==> src/rtl/power_isa_pkg.sv <==
// Shared Power ISA constants: register/immediate widths, DS-form load/store
// micro-op encodings and functional-unit routing codes.
package power_isa_pkg;

  localparam int unsigned REG_WIDTH  = 5;
  localparam int unsigned IMM_WIDTH  = 14;
  localparam int unsigned DATA_WIDTH = 64;

  // DS-form load/store micro-ops; encodings 6 and 7 are reserved.
  typedef enum logic [2:0] {
    OP_LD   = 3'd0,
    OP_LDU  = 3'd1,
    OP_LWA  = 3'd2,
    OP_STD  = 3'd3,
    OP_STDU = 3'd4,
    OP_STQ  = 3'd5
  } ldst_op_e;

  // Functional-unit codes. Only the first four fit the 2-bit decode routing
  // field; trap ops reach their unit over a different path.
  localparam int unsigned FU_FX     = 0;
  localparam int unsigned FU_FP     = 1;
  localparam int unsigned FU_LDST   = 2;
  localparam int unsigned FU_BRANCH = 3;
  localparam int unsigned FU_TRAP   = 4;

  // Update forms write the effective address back to RA.
  function automatic logic is_update(input logic [2:0] op);
    return (op == OP_LDU) || (op == OP_STDU);
  endfunction

endpackage

==> src/rtl/ds_ldst_issue_queue_if.sv <==
// Decode-to-queue and queue-to-LSU signal bundle. The master side is the
// environment (decode plus LSU); the slave side is the issue queue.
interface ds_ldst_issue_queue_if
  import power_isa_pkg::*;
#(
  parameter int regWidth  = REG_WIDTH,
  parameter int immWidth  = IMM_WIDTH,
  parameter int dataWidth = DATA_WIDTH,
  parameter int depth     = 4
);

  // Decode side
  logic                      enable_i;
  logic [2:0]                op_i;
  logic [regWidth-1:0]       reg1_i;
  logic [regWidth-1:0]       reg2_i;
  logic                      reg2ValOrZero_i;
  logic [immWidth-1:0]       imm_i;
  logic [1:0]                functionalUnitCode_i;
  logic                      stall_o;

  // LSU side
  logic                      valid_o;
  logic                      ready_i;
  logic [2:0]                op_o;
  logic [regWidth-1:0]       reg1_o;
  logic [regWidth-1:0]       reg2_o;
  logic                      raZero_o;
  logic [dataWidth-1:0]      disp_o;
  logic                      update_o;
  logic                      illegal_o;
  logic [$clog2(depth):0]    count_o;

  modport master (
    output enable_i, op_i, reg1_i, reg2_i, reg2ValOrZero_i, imm_i,
           functionalUnitCode_i, ready_i,
    input  stall_o, valid_o, op_o, reg1_o, reg2_o, raZero_o, disp_o,
           update_o, illegal_o, count_o
  );

  modport slave (
    input  enable_i, op_i, reg1_i, reg2_i, reg2ValOrZero_i, imm_i,
           functionalUnitCode_i, ready_i,
    output stall_o, valid_o, op_o, reg1_o, reg2_o, raZero_o, disp_o,
           update_o, illegal_o, count_o
  );

endinterface

==> src/rtl/ds_ldst_issue_queue_sync_fifo.sv <==
// Generic synchronous FIFO: register-array storage, read/write pointers that
// wrap modulo DEPTH, and an occupancy counter. Pushes while full and pops
// while empty are ignored. Head data is a combinational read.
module sync_fifo #(
  parameter int WIDTH = 8,
  parameter int DEPTH = 4
) (
  input  logic                       clock_i,
  input  logic                       reset_i,
  input  logic                       push,
  input  logic                       pop,
  input  logic [WIDTH-1:0]           wdata,
  output logic [WIDTH-1:0]           rdata,
  output logic                       full,
  output logic                       empty,
  output logic [$clog2(DEPTH):0]     count
);

  localparam int AddrWidth = $clog2(DEPTH);

  logic [WIDTH-1:0]     mem [DEPTH];
  logic [AddrWidth-1:0] wr_ptr;
  logic [AddrWidth-1:0] rd_ptr;
  logic [AddrWidth:0]   count_q;
  logic                 push_en;
  logic                 pop_en;

  assign full    = (count_q == (AddrWidth+1)'(DEPTH));
  assign empty   = (count_q == '0);
  assign push_en = push && !full && !reset_i;
  assign pop_en  = pop && !empty && !reset_i;
  assign rdata   = mem[rd_ptr];
  assign count   = count_q;

  // Entry storage write.
  // NOTE: the array has no reset; pointers and count alone decide which
  // entries are live, so clearing the data would only cost logic.
  always_ff @(posedge clock_i) begin
    if (push_en) mem[wr_ptr] <= wdata;
  end

  // Pointer and occupancy update; power-of-two depth makes the wrap free.
  always_ff @(posedge clock_i) begin
    if (reset_i) begin
      wr_ptr  <= '0;
      rd_ptr  <= '0;
      count_q <= '0;
    end else begin
      if (push_en) wr_ptr <= wr_ptr + 1'b1;
      if (pop_en)  rd_ptr <= rd_ptr + 1'b1;
      case ({push_en, pop_en})
        2'b10:   count_q <= count_q + 1'b1;
        2'b01:   count_q <= count_q - 1'b1;
        default: count_q <= count_q;
      endcase
    end
  end

endmodule

==> src/rtl/ds_ldst_issue_queue.sv <==
// DS-form load/store issue queue: forms the scaled sign-extended
// displacement, the RA-literal-zero flag, the update flag and the
// invalid-form flag at push time, then buffers the packed entry in a FIFO
// feeding the LSU with valid/ready, and stalls decode when full.
module ds_ldst_issue_queue
  import power_isa_pkg::*;
#(
  parameter int regWidth     = REG_WIDTH,
  parameter int immWidth     = IMM_WIDTH,
  parameter int dataWidth    = DATA_WIDTH,
  parameter int depth        = 4,
  parameter int LdStUnitCode = FU_LDST
) (
  input  logic                  clock_i,
  input  logic                  reset_i,
  ds_ldst_issue_queue_if.slave  bus
);

  typedef struct packed {
    logic [2:0]           op;
    logic [regWidth-1:0]  reg1;
    logic [regWidth-1:0]  reg2;
    logic                 ra_zero;
    logic [dataWidth-1:0] disp;
    logic                 update;
    logic                 illegal;
  } entry_t;

  entry_t                  push_entry;
  entry_t                  head_entry;
  logic                    push_req;
  logic                    pop_req;
  logic                    full;
  logic                    empty;
  logic [$clog2(depth):0]  count;

  // Field formation for the incoming micro-op.
  // NOTE: every field gets a default before the real assignments so this
  // block can never infer a latch if a branch is added later.
  always_comb begin
    push_entry         = '0;
    push_entry.op      = bus.op_i;
    push_entry.reg1    = bus.reg1_i;
    push_entry.reg2    = bus.reg2_i;
    push_entry.ra_zero = bus.reg2ValOrZero_i && (bus.reg2_i == '0);
    // DS field scaled by 4, sign taken from its most significant bit.
    push_entry.disp    = {{(dataWidth-immWidth-2){bus.imm_i[immWidth-1]}},
                          bus.imm_i, 2'b00};
    push_entry.update  = is_update(bus.op_i);
    // The STQ even-RS rule looks at the ISA's last RS bit, i.e. our LSB.
    push_entry.illegal = (push_entry.update && (bus.reg2_i == '0))
                       || ((bus.op_i == OP_LDU) && (bus.reg2_i == bus.reg1_i))
                       || ((bus.op_i == OP_STQ) && bus.reg1_i[0])
                       || (bus.op_i[2:1] == 2'b11);
  end

  // Other-unit traffic is ignored without stalling; the FIFO itself
  // refuses a push while full, even if the head pops in the same cycle.
  assign push_req = bus.enable_i && (bus.functionalUnitCode_i == 2'(LdStUnitCode));
  assign pop_req  = !empty && bus.ready_i;

  sync_fifo #(
    .WIDTH ($bits(entry_t)),
    .DEPTH (depth)
  ) u_fifo (
    .clock_i (clock_i),
    .reset_i (reset_i),
    .push    (push_req),
    .pop     (pop_req),
    .wdata   (push_entry),
    .rdata   (head_entry),
    .full    (full),
    .empty   (empty),
    .count   (count)
  );

  assign bus.stall_o   = full;
  assign bus.valid_o   = !empty;
  assign bus.op_o      = head_entry.op;
  assign bus.reg1_o    = head_entry.reg1;
  assign bus.reg2_o    = head_entry.reg2;
  assign bus.raZero_o  = head_entry.ra_zero;
  assign bus.disp_o    = head_entry.disp;
  assign bus.update_o  = head_entry.update;
  assign bus.illegal_o = head_entry.illegal;
  assign bus.count_o   = count;

endmodule

==> src/flat_wrapper.sv <==
// flat-port wrapper written by rule: the top's interface ports become plain ports
module ds_ldst_issue_queue_flat import power_isa_pkg::*;
#(
  parameter int regWidth     = REG_WIDTH,
  parameter int immWidth     = IMM_WIDTH,
  parameter int dataWidth    = DATA_WIDTH,
  parameter int depth        = 4,
  parameter int LdStUnitCode = FU_LDST
)
  (clock_i, reset_i, bus_enable_i, bus_op_i, bus_reg1_i, bus_reg2_i, bus_reg2ValOrZero_i, bus_imm_i, bus_functionalUnitCode_i, bus_ready_i, bus_stall_o, bus_valid_o, bus_op_o, bus_reg1_o, bus_reg2_o, bus_raZero_o, bus_disp_o, bus_update_o, bus_illegal_o, bus_count_o);
  ds_ldst_issue_queue_if #(.regWidth(regWidth), .immWidth(immWidth), .dataWidth(dataWidth), .depth(depth)) bus_i ();
  input  logic clock_i;
  input  logic reset_i;
  input wire logic [$bits(bus_i.enable_i)-1:0] bus_enable_i;
  input wire logic [$bits(bus_i.op_i)-1:0] bus_op_i;
  input wire logic [$bits(bus_i.reg1_i)-1:0] bus_reg1_i;
  input wire logic [$bits(bus_i.reg2_i)-1:0] bus_reg2_i;
  input wire logic [$bits(bus_i.reg2ValOrZero_i)-1:0] bus_reg2ValOrZero_i;
  input wire logic [$bits(bus_i.imm_i)-1:0] bus_imm_i;
  input wire logic [$bits(bus_i.functionalUnitCode_i)-1:0] bus_functionalUnitCode_i;
  input wire logic [$bits(bus_i.ready_i)-1:0] bus_ready_i;
  output wire logic [$bits(bus_i.stall_o)-1:0] bus_stall_o;
  output wire logic [$bits(bus_i.valid_o)-1:0] bus_valid_o;
  output wire logic [$bits(bus_i.op_o)-1:0] bus_op_o;
  output wire logic [$bits(bus_i.reg1_o)-1:0] bus_reg1_o;
  output wire logic [$bits(bus_i.reg2_o)-1:0] bus_reg2_o;
  output wire logic [$bits(bus_i.raZero_o)-1:0] bus_raZero_o;
  output wire logic [$bits(bus_i.disp_o)-1:0] bus_disp_o;
  output wire logic [$bits(bus_i.update_o)-1:0] bus_update_o;
  output wire logic [$bits(bus_i.illegal_o)-1:0] bus_illegal_o;
  output wire logic [$bits(bus_i.count_o)-1:0] bus_count_o;
  assign bus_i.enable_i = bus_enable_i;
  assign bus_i.op_i = bus_op_i;
  assign bus_i.reg1_i = bus_reg1_i;
  assign bus_i.reg2_i = bus_reg2_i;
  assign bus_i.reg2ValOrZero_i = bus_reg2ValOrZero_i;
  assign bus_i.imm_i = bus_imm_i;
  assign bus_i.functionalUnitCode_i = bus_functionalUnitCode_i;
  assign bus_i.ready_i = bus_ready_i;
  assign bus_stall_o = bus_i.stall_o;
  assign bus_valid_o = bus_i.valid_o;
  assign bus_op_o = bus_i.op_o;
  assign bus_reg1_o = bus_i.reg1_o;
  assign bus_reg2_o = bus_i.reg2_o;
  assign bus_raZero_o = bus_i.raZero_o;
  assign bus_disp_o = bus_i.disp_o;
  assign bus_update_o = bus_i.update_o;
  assign bus_illegal_o = bus_i.illegal_o;
  assign bus_count_o = bus_i.count_o;
  ds_ldst_issue_queue #(.regWidth(regWidth), .immWidth(immWidth), .dataWidth(dataWidth), .depth(depth), .LdStUnitCode(LdStUnitCode)) u_core (.clock_i(clock_i), .reset_i(reset_i), .bus(bus_i));
endmodule
==> config.mk <==
export PLATFORM = asap7
export DESIGN_NAME = ds_ldst_issue_queue_flat
export DESIGN_NICKNAME = d
export VERILOG_FILES = /design/src/rtl/power_isa_pkg.sv /design/src/rtl/ds_ldst_issue_queue_if.sv /design/src/rtl/ds_ldst_issue_queue_sync_fifo.sv /design/src/rtl/ds_ldst_issue_queue.sv /design/src/flat_wrapper.sv
export SDC_FILE = /design/constraint.sdc
export NUM_CORES = 1
export LEC_CHECK = 0
export ABC_CLOCK_PERIOD_IN_PS = 715
export BUFFER_PORTS_ARGS = -buffer_cell BUFx4_ASAP7_75t_R
export CORE_UTILIZATION = 45
export CORNER = TC
export DETAILED_ROUTE_END_ITERATION = 8
export GPL_ROUTABILITY_DRIVEN = 1
export PLACE_DENSITY = 0.67
export SKIP_CTS_REPAIR_TIMING = 1
export SLEW_MARGIN = 20
export SYNTH_ARGS = -nofsm -noshare
export SYNTH_HDL_FRONTEND = slang
export SYNTH_SLANG_ARGS = --single-unit
==> constraint.sdc <==
# times in ps, capacitances in fF
create_clock -name clock_i -period 715 [get_ports clock_i]
set_input_delay 143 -clock clock_i [delete_from_list [all_inputs] [get_ports clock_i]]
set_output_delay 143 -clock clock_i [all_outputs]
set_load 0.5 [all_outputs]
# After elaboration in Yosys (flattened, before gate mapping)
# Memories as Yosys holds them, arrays and structs flattened. A register that Yosys moved wholly into a read port is not among the register bits.
# Index checks and enable logic that the tools add are counted.
# Widths: inputs -> output; s select.
# classes
muxes	5
eq_ne	9
reduce_logical	20
add_sub_neg	4
# op_table
op	n
$logic_and 1x1->1	10
$eq 3x3->1 const B	3
$eq 2x2->1 const B	3
$pmux 3 s2	1
$eq 5x5->1	1
$logic_not 5->1	1
$add 2x1->2 const B	2
$logic_or 1x1->1	4
$mux 2	2
$add 3x1->3 const B	1
$eq 3x1->1 const B	1
$logic_not 1->1	3
$logic_not 3->1	1
$sub 3x1->3 const B	1
$eq 2x1->1 const B	1
$mux 1	2
$reduce_bool 2->1	1
# totals
regBits	7
out_inout_bits	85
mem_count	1
inputBits	34
ram_bits	312
# memory_table
name	depth	word_bits	rd	rd_clocked_by_memory_dff	write_ports	line	text
u_core.u_fifo.mem	4	78	1	1	1	ds_ldst_issue_queue_sync_fifo.sv:21	logic [WIDTH-1:0] mem [DEPTH];

# Longest topological paths before layout
# Gate-level depths: netlist of run 1.
# logic_depth
depth_word	7
ltp_mapped	9

# Hierarchy
# A second synthesis of run 1 with hierarchy kept.
# hier_totals
hier_cells	1775
hier_area_um2	226.879
# modules_own_cells
module	area_per_inst_um2	instances	cells_per_inst
sync_fifo	224.430	1	1753
ds_ldst_issue_queue	2.449	1	22

# Worst setup path after synthesis of run 1
# Ideal clock, no wire load.
# synth_path
kind	register to output
startpoint	register with a tool-made name
endpoint	output port bus_disp_o[16]
arrival_ps	321.7
required_time_ps	572.0
slack_ps	250.3
stages_incl_launch_ff	7
path_cell_list	DFFHQNx1 > BUFx2 > BUFx2 > NOR2x1 > AO21x1 > AO21x1 > BUFx2
# synth_lines
element	line	text
end, declared	flat_wrapper.sv:28	output wire logic [$bits(bus_i.disp_o)-1:0] bus_disp_o;

==> flow_metrics.py, run 1 <==
metrics = {
    "placement": {
        "dpl.cell_count": 874,
        "post-dp-hpwl_um": 1070,
        "gp_congestion": 0.542,
        "io_buffers": 116,
    },
    "grt": {
        "grt_use_total_pct": 7.52,
        "grt_max_degree": 97,
        "grt_pass1_vias": 5613,
        "grt_overflow": 0,
        "grt_pass1_wl_um": 2590,
    },
    "sta": {
        "skew_ps": 5.72,
        "timing_hold_violations_final": 0,
        "fmax_mhz": 1760,
        "slew_violations": 0,
        "timing.hold.ws_ps": 65.8,
        "worstMarginPinSlew_ps": 223,
        "rsz0062_at_grt": "no",
        "final-setup-viol-count": 0,
        "slew_headroom_pct": 30.2,
        "fin_tns_setup_ps": 0,
        "post-route-period-util_pct": 79.6,
        "fin_crit_ps": 569,
    },
    "worst_hold_path": {
        "hp-class": "flop to flop",
    },
    "floorplan": {
        "coreArea_um2": 199,
        "die_y_um": 16.2,
        "start_util_pct": 45.9,
        "rows": 52,
        "design.die.area_um2": 263,
        "ios": 119,
        "die_x_um": 16.2,
    },
    "yosys": {
        "synthTopCellsByCount": "151 x AO21x1, 129 x DFFHQNx1, 120 x NOR2x1, 79 x BUFx2, 72 x INVx1",
        "synth_area_um2": 91.1,
        "ys_top_cells_by_area": "DFFHQNx1 41%, AO21x1 15%, NOR2x1 12%",
        "synthArstFlopShare_pct": 0,
        "syn_avg_cell_area_um2": 0.122,
        "yosysTopAreaCell": "DFFHQNx1",
        "ys_seq_area_share_pct": 41.3,
        "ys_ff_latch": 129,
        "synth.top_cell.area_share_pct": 41.3,
        "yosys_warnings": 1,
        "synthMostInstantiatedCell": "AO21x1",
        "synth_cells": 746,
        "synth_ff_type": "DFFHQNx1",
        "ys_types": 27,
    },
    "route": {
        "ant_nets": 0,
        "drc": 0,
        "dr.pass1.iters": 4,
        "wirelength_um": 1610,
        "avgViaCountPerCell": 6.54,
        "drt-initial-drc-count": 136,
        "wl_per_cell_um": 1.78,
        "routed-via-count": 5924,
    },
    "cells_and_area": {
        "layout-drive-gt1-share_pct": 29.8,
        "instances_no_fill": 906,
        "area_growth_pct": 14.3,
        "nets": 823,
        "num_antenna_cells": 0,
    },
    "power_and_ir_drop": {
        "ir_drop_mv": 1.92,
        "p_per_area_nw_per_um2": 6590,
        "p_leak_nw": 98.5,
    },
    "clocking": {
        "cts_tree": "built",
        "clk_latency_ps": 83,
        "clkTransAtPathRegs_ps": 15,
        "cts_buffers": 17,
        "clock-sinks": 129,
        "htree_levels": 4,
        "cts-root-buf": "BUFx4",
        "cts_max_path_buffers": 2,
    },
    "setup_path": {
        "path_max_fanout": 49,
        "path_class": "flop to primary output",
        "arrival_ps": 426,
        "cp_data_required_time_ps": 572,
        "endpoint_kind": "primary output",
        "startpoint_type": "flop",
    },
    "run": {
        "cap_violations": 0,
    },
    "outcome": {
        "outcome": "finished, final reports clean",
    },
}
## stage by stage
stage | utilization (%) | power, mW | setup slack [ps] | area, µm²
finish | 52.4 | 0.686 | 146 | 104
global route | 52.4 | 0.705 | 126 | 104
CTS | 52.4 | 0.693 | 87.7 | 104
detailed placement | 49.3 | 0.439 | 177 | 97.9
global placement | 49.3 | 0.437 | 181 | 97.9
floorplan | - | 0.380 | 250 | 91.1
## placed cells by master, fill, tap and decap left out, types with 4 or more instances in the layout
| cell type | n |
|---|---|
| BUFx4 | 117 |
| DFFHQNx1 | 128 |
| NAND2x1 | 68 |
| AO21x1 | 150 |
| INVx1 | 72 |
| BUFx3 | 4 |
| OA21x2 | 33 |
| OA211x2 | 31 |
| XOR2x2 | 6 |
| NOR2x1 | 120 |
| INVx3 | 7 |
| OR4x1 | 5 |
| BUFx10 | 19 |
| AND4x1 | 5 |
## metal layers
layer  up-vias  wire (µm)  global-route usage, %
M1        2442          -                      -
M2        3156        665                   16.9
M3         274        740                   14.5
M4          52        158                   3.11
M5           0         50                   2.37
M6           0          0                      0
M7           -          0                      0
## critical path, stage by stage, from the launching register on
cell and delay (ps):
DFFHQNx1 54, INVx1 72, OA211x2 81, AO21x2 73
BUFx4 54
## cell families (layout without fill, tap and decap cells)
logic type,after synthesis,after routing,share of synthesized area [%]
buffers and inverters,176,231,13.6
AND/OR/NAND/NOR,213,213,20.9
AO/OA/AOI/OAI,218,218,22.6
other,1,2,0.0480
XOR/XNOR,9,9,1.58
flip-flops,129,129,41.3
## report_power, final
part           switching, mW  internal (mW)  leakage [nW]  total (mW)
Clock                 0.0910          0.167          9.09       0.258
Sequential            0.0178          0.251          28.4       0.269
Combinational         0.0502          0.109          61.0       0.159
## layout make-up
cell class              count  area [µm²]
well taps                 104        3.03
repair buffers            123        12.6
inverters                  76        3.48
multi-input cells         440        41.1
flip-flops and latches    129        37.6
clock inverters             7       0.612
fillers                   973        94.6
tie cells                   2      0.0875
clock buffers              25        5.53
## worst paths after layout
check                                           start                              endpoint  slack, ps  depth (start not counted)
hold reg to reg    u_core.u_fifo.mem[3][64]$_DFFE_PP_    u_core.u_fifo.mem[3][64]$_DFFE_PP_         66                          2
setup reg to reg  u_core.u_fifo.count[1]$_SDFFE_PP0P_  u_core.u_fifo.wr_ptr[1]$_SDFFE_PP0P_        271                          6
setup / recovery                                 flop                        bus_disp_o[36]        146                          4
hold / removal     u_core.u_fifo.mem[3][64]$_DFFE_PP_    u_core.u_fifo.mem[3][64]$_DFFE_PP_         66                          2
## flip-flops by register name (all words and copies together) (netlist names), named ones only
name and count:
u_core.u_fifo.count 3, u_core.u_fifo.mem 120, u_core.u_fifo.wr_ptr 2, u_core.u_fifo.rd_ptr 2
No activity file was read; power rests on OpenSTA's default activity.
==> inputs of run 2 (changes only) <==
ABC_AREA = 1   (was not set)
ABC_CLOCK_PERIOD_IN_PS = 480   (was 715)
PLACE_DENSITY = 0.7   (was 0.67)
clock period = 480 ps   (was 715 ps; I/O delays follow)
==> flow_metrics.py, run 2 <==
metrics = {
    "cells_and_area": {
        "largest-register": "u_core.u_fifo.mem",
        "area_growth_pct": 15.2,
        "fillers": 1037,
        "nets": 796,
        "num_antenna_cells": 0,
        "layout-drive-gt1-share_pct": 24.4,
        "final_cell_mix": "159 x NAND2x1, 128 x DFFHQNx1, 125 x OAI21x1, 124 x AO21x1, 118 x BUFx4",
        "instances_no_fill": 879,
        "largest_reg_flops": 120,
        "seqCellArea_um2": 37.6,
        "multi_input_area_um2": 45.6,
        "mostFrequentLayoutCell": "NAND2x1",
    },
    "clocking": {
        "cts_tree": "built",
        "cts-root-buf": "BUFx4",
        "cts_max_path_buffers": 2,
        "clock-sinks": 129,
        "htree_levels": 4,
        "clk_latency_ps": 86,
        "cts_buffers": 17,
        "clkTransAtPathRegs_ps": 15,
    },
    "power_and_ir_drop": {
        "p_seq_share_pct": 41.1,
        "swShare_pct": 23.4,
        "ir_drop_mv": 4.05,
        "p_switching_uw": 229,
        "power_uw": 981,
        "internal_power_uw": 752,
        "p_leak_nw": 103,
        "clkPwrFrac_pct": 37.5,
        "power_frac_comb_pct": 21.4,
        "p_per_area_nw_per_um2": 9200,
    },
    "sta": {
        "timing_hold_violations_final": 0,
        "timing.hold.ws_ps": 41.6,
        "slew_violations": 0,
        "rsz0062_at_grt": "no",
        "final-setup-viol-count": 0,
        "skew_ps": 8.86,
        "worstMarginPinSlew_ps": 133,
        "post-route-period-util_pct": 96.4,
        "fmax_mhz": 2160,
        "slew_headroom_pct": 58.6,
        "setup_ws_ps": 17.2,
        "fin_tns_setup_ps": 0,
        "fin_crit_ps": 463,
    },
    "floorplan": {
        "start_util_pct": 46.1,
        "rows": 52,
        "die_y_um": 16.3,
        "coreArea_um2": 201,
        "ios": 119,
        "die_x_um": 16.3,
        "design.die.area_um2": 267,
    },
    "setup_path": {
        "endpoint": "bus_disp_o[37]",
        "reg2reg_depth": 8,
        "path_class": "flop to primary output",
        "r2r-end": "u_core.u_fifo.mem[2][8]$_DFFE_PP_",
        "ff2ff_setup_slack_ps": 151,
        "reg2reg_from": "u_core.u_fifo.count[0]$_SDFFE_PP0P_",
        "path_max_fanout": 49,
        "startpoint_type": "flop",
        "endpoint_kind": "primary output",
        "arrival_ps": 367,
        "cp_data_required_time_ps": 384,
    },
    "route": {
        "drt-initial-drc-count": 84,
        "m2_length_um": 619,
        "route.m3.wl_um": 840,
        "avgViaCountPerCell": 6.82,
        "wirelength_um": 1680,
        "routed-via-count": 5994,
        "wl_m4_um": 138,
        "drc": 0,
        "dr.pass1.iters": 3,
        "highest_layer": "M5",
        "wl_per_cell_um": 1.91,
        "ant_nets": 0,
    },
    "yosys": {
        "synth.top_cell.area_share_pct": 40.6,
        "ys_ff_latch": 129,
        "synthMostInstantiatedCell": "NAND2x1",
        "ys_seq_area_share_pct": 40.6,
        "synth_area_um2": 92.6,
        "ys_top_cells_by_area": "DFFHQNx1 41%, OAI21x1 16%, NAND2x1 15%",
        "yosys_warnings": 1,
        "yosysTopAreaCell": "DFFHQNx1",
        "synth_ff_type": "DFFHQNx1",
        "synth_cells": 713,
        "ys_types": 24,
        "synthArstFlopShare_pct": 0,
        "synthTopCellsByCount": "159 x NAND2x1, 129 x DFFHQNx1, 125 x OAI21x1, 124 x AO21x1, 84 x BUFx2",
        "syn_avg_cell_area_um2": 0.130,
    },
    "placement": {
        "post-dp-hpwl_um": 1170,
        "dpl.cell_count": 845,
        "gp_congestion": 0.533,
        "post-place-ws_ps": 61.0,
        "io_buffers": 116,
    },
    "outcome": {
        "outcome": "finished, final reports clean",
    },
    "run": {
        "cap_violations": 0,
    },
    "grt": {
        "grt_pass1_vias": 5654,
        "grt_overflow": 0,
        "grt_max_degree": 61,
        "grt_use_total_pct": 7.88,
        "grt_pass1_wl_um": 2700,
    },
    "worst_hold_path": {
        "hp-class": "input pin to flop",
    },
}
-- run 2: cell count changes after synthesis, moves of 6 or more --
cell     before  now
AO21x1      151  124
AOI21x1       0    6
INVx1        72   18
NAND2x1      68  159
NOR2x1      120   16
NOR2x2        0    6
OA211x2      31    0
OA21x2       33    4
OAI21x1       2  125
-- run 2: worst min-delay path by stage --
stage	depth (start not counted)	end	slack [ps]	startpoint
global placement	1	u_core.u_fifo.mem[3][8]$_DFFE_PP_	51	u_core.u_fifo.mem[3][8]$_DFFE_PP_
floorplan	1	u_core.u_fifo.mem[3][10]$_DFFE_PP_	49	u_core.u_fifo.mem[3][10]$_DFFE_PP_
global route	3	u_core.u_fifo.mem[0][12]$_DFFE_PP_	38	bus_imm_i[10]
detailed placement	1	u_core.u_fifo.mem[3][8]$_DFFE_PP_	51	u_core.u_fifo.mem[3][8]$_DFFE_PP_
finish	3	u_core.u_fifo.mem[1][11]$_DFFE_PP_	42	bus_imm_i[9]
CTS	3	u_core.u_fifo.mem[1][14]$_DFFE_PP_	44	bus_imm_i[12]
-- run 2: per-stage QoR --
stage | instance area [µm²] | util, %
finish | 107 | 53.1
global route | 107 | 53.1
CTS | 106 | 52.9
detailed placement | 100 | 50.0
global placement | 100 | 50.0
floorplan | 92.6 | -
-- run 2: layout make-up --
type                    instances  area share [%]
multi-input cells             462            42.8
well taps                     104            2.84
repair buffers                131            12.7
clock inverters                 4           0.301
clock buffers                  28            5.17
flip-flops and latches        129            35.3
inverters                      19           0.807
tie cells                       2          0.0820
-- run 2: metal layers --
metal / vias up / GRT usage, %
M5: 0 / 2.73
M4: 100 / 2.98
M6: 0 / 0
M7: - / 0
M1: 2393 / -
M2: 3225 / 16.6
M3: 276 / 16.1
-- run 2: power groups by stage --
stage	sequential, mW	combinational [mW]	clock [mW]
3_5_place_dp	0.413	0.212	0
2_1_floorplan	0.410	0.136	0
5_1_grt	0.405	0.221	0.383
3_3_place_gp	0.412	0.210	0
4_1_cts	0.404	0.213	0.371
6_report	0.403	0.210	0.368
-- run 2: worst max-delay path, stage by stage, from the launching register on --
cell and delay, ps:
DFFHQNx2 64, BUFx6f 27, BUFx6f 36, AO21x1 32, NAND2x1 11, BUFx4 53
BUFx4 42
-- run 2: logic make-up (layout without fill, tap and decap cells) --
group,count (synthesis),after routing,synth area share (%)
and+or+nand+nor,197,197,19.6
AOI/OAI and AO/OA,259,259,28.7
xor gates and xnor gates,6,6,1.04
DFF,129,129,40.6
other,1,2,0.0472
buffers and inverters,121,182,10.0
==> inputs of run 3 (changes only) <==
CORE_ASPECT_RATIO = 0.6   (was not set)
==> flow_metrics.py, run 3 (synthesis gave the netlist of run 2 again) <==
metrics = {
    "setup_path": {
        "startpoint_type": "flop",
        "endpoint_kind": "primary output",
        "cpMostUsedCell": "AO21x1",
        "crit_family": "buffers and inverters",
        "critical_path.max_stage_delay_ps": 53,
        "cp_cell_sequence": "BUFx6f, INVx1, AO21x1, AO21x1, NAND2x1, BUFx3, BUFx4",
        "worst_path_max_delay_cell": "DFFHQNx1",
        "arrival_ps": 363,
        "cp_data_required_time_ps": 384,
        "path_class": "flop to primary output",
        "path_max_fanout": 49,
        "worstPathBufferInverterCount": 4,
    },
    "floorplan": {
        "coreArea_um2": 199,
        "die_y_um": 13.1,
        "design.die.area_um2": 269,
        "start_util_pct": 46.4,
        "ios": 119,
        "die_x_um": 20.5,
        "rows": 40,
    },
    "cells_and_area": {
        "multi_input_area_um2": 45.6,
        "layout-drive-gt1-share_pct": 24.4,
        "seqCellArea_um2": 37.6,
        "largest_reg_flops": 120,
        "fillers": 1002,
        "final_area_um2": 106,
        "fin_util_pct": 53.0,
        "area_growth_pct": 14.1,
        "nets": 796,
        "mostFrequentLayoutCell": "NAND2x1",
        "num_antenna_cells": 0,
        "final_cell_mix": "159 x NAND2x1, 128 x DFFHQNx1, 125 x OAI21x1, 124 x AO21x1, 117 x BUFx4",
        "largest-register": "u_core.u_fifo.mem",
    },
    "route": {
        "ant_nets": 0,
        "highest_layer": "M5",
        "m2_length_um": 725,
        "drt-initial-drc-count": 77,
        "wirelength_um": 1710,
        "routed-via-count": 5941,
        "avgViaCountPerCell": 6.95,
        "route.m3.wl_um": 777,
        "drc": 0,
        "wl_per_cell_um": 2.00,
        "dr.pass1.iters": 4,
        "wl_m4_um": 146,
    },
    "sta": {
        "worstMarginPinSlew_ps": 130,
        "fin_crit_ps": 459,
        "timing_hold_violations_final": 0,
        "final-setup-viol-count": 0,
        "rsz0062_at_grt": "no",
        "skew_ps": 4.23,
        "slew_violations": 0,
        "post-route-period-util_pct": 95.7,
        "fmax_mhz": 2180,
        "slew_headroom_pct": 59.5,
    },
    "run": {
        "cap_violations": 0,
    },
    "placement": {
        "post-dp-hpwl_um": 1200,
        "io_buffers": 116,
        "place_area_um2": 99.9,
        "gp_congestion": 0.521,
    },
    "power_and_ir_drop": {
        "power_uw": 971,
        "ir_drop_mv": 2.83,
        "p_leak_nw": 102,
        "p_per_area_nw_per_um2": 9190,
    },
    "grt": {
        "grt_pass1_wl_um": 2820,
        "grt_max_degree": 50,
        "grt_use_total_pct": 8.13,
        "grt_overflow": 0,
        "grt_pass1_vias": 5743,
    },
    "clocking": {
        "clk_latency_ps": 83,
        "clkTransAtPathRegs_ps": 14,
        "cts-root-buf": "BUFx4",
        "cts_buffers": 17,
        "cts_tree": "built",
        "clock-sinks": 129,
        "cts_max_path_buffers": 2,
        "htree_levels": 4,
    },
    "worst_hold_path": {
        "hp-class": "input pin to flop",
    },
    "outcome": {
        "outcome": "finished, final reports clean",
    },
}
-- run 3: changes by cell type in the layout (fill, tap and decap cells not counted) --
| cell | previous run | this run |
|---|---|---|
| BUFx10 | 20 | 21 |
| BUFx2 | 3 | 0 |
| BUFx24 | 2 | 1 |
| BUFx3 | 6 | 10 |
| BUFx4 | 118 | 117 |
| BUFx4f | 4 | 6 |
| BUFx6f | 6 | 4 |
-- run 3: power by group --
group	internal, mW	switching [mW]
logic	0.136	0.0754
clock network	0.227	0.130
registers	0.377	0.0259
total	0.740	0.231
-- run 3: layout make-up --
type                       instances  area share, %
clock inverter                     4          0.303
clock buffer                      28           5.04
tap                               80           2.21
tie                                2         0.0828
timing repair buffer             131           12.8
inverter                          19          0.814
multi-input combinational        462           43.2
sequential                       129           35.6
-- run 3: worst paths after layout --
kind / start / end / slack [ps] / cells after the start
worst max-delay path: flop / bus_disp_o[44] / 21 / 7
worst min-delay path: bus_imm_i[1] / u_core.u_fifo.mem[2][3]$_DFFE_PP_ / 47 / 3
worst max register to register: u_core.u_fifo.count[0]$_SDFFE_PP0P_ / u_core.u_fifo.mem[3][72]$_DFFE_PP_ / 141 / 8
worst min register to register: u_core.u_fifo.mem[3][7]$_DFFE_PP_ / u_core.u_fifo.mem[3][7]$_DFFE_PP_ / 51 / 1
-- run 3: metal layers --
metal,GRT usage (%),vias up
M5,2.91,0
M6,0,0
M4,2.91,93
M7,0,-
M3,14.6,273
M2,19.7,3182
M1,-,2393
-- run 3: tightest hold or removal path, delay by kind of cell --
| family | cells | cell delay, ps |
|---|---|---|
| and+or+nand+nor | 1 | 14 |
| buffers and inverters | 1 | 25 |
| AOI/OAI and AO/OA | 1 | 8 |
-- run 3: metrics by stage --
stage	instances	hold WS [ps]	setup WS, ps	setup TNS, ps
global route	855	40.9	1.59	0
finish	855	47.3	20.6	0
CTS	853	43.7	-18.6	-846
floorplan	714	49.4	53.9	0
global placement	821	50.5	74.8	0
detailed placement	821	51.1	72.9	0
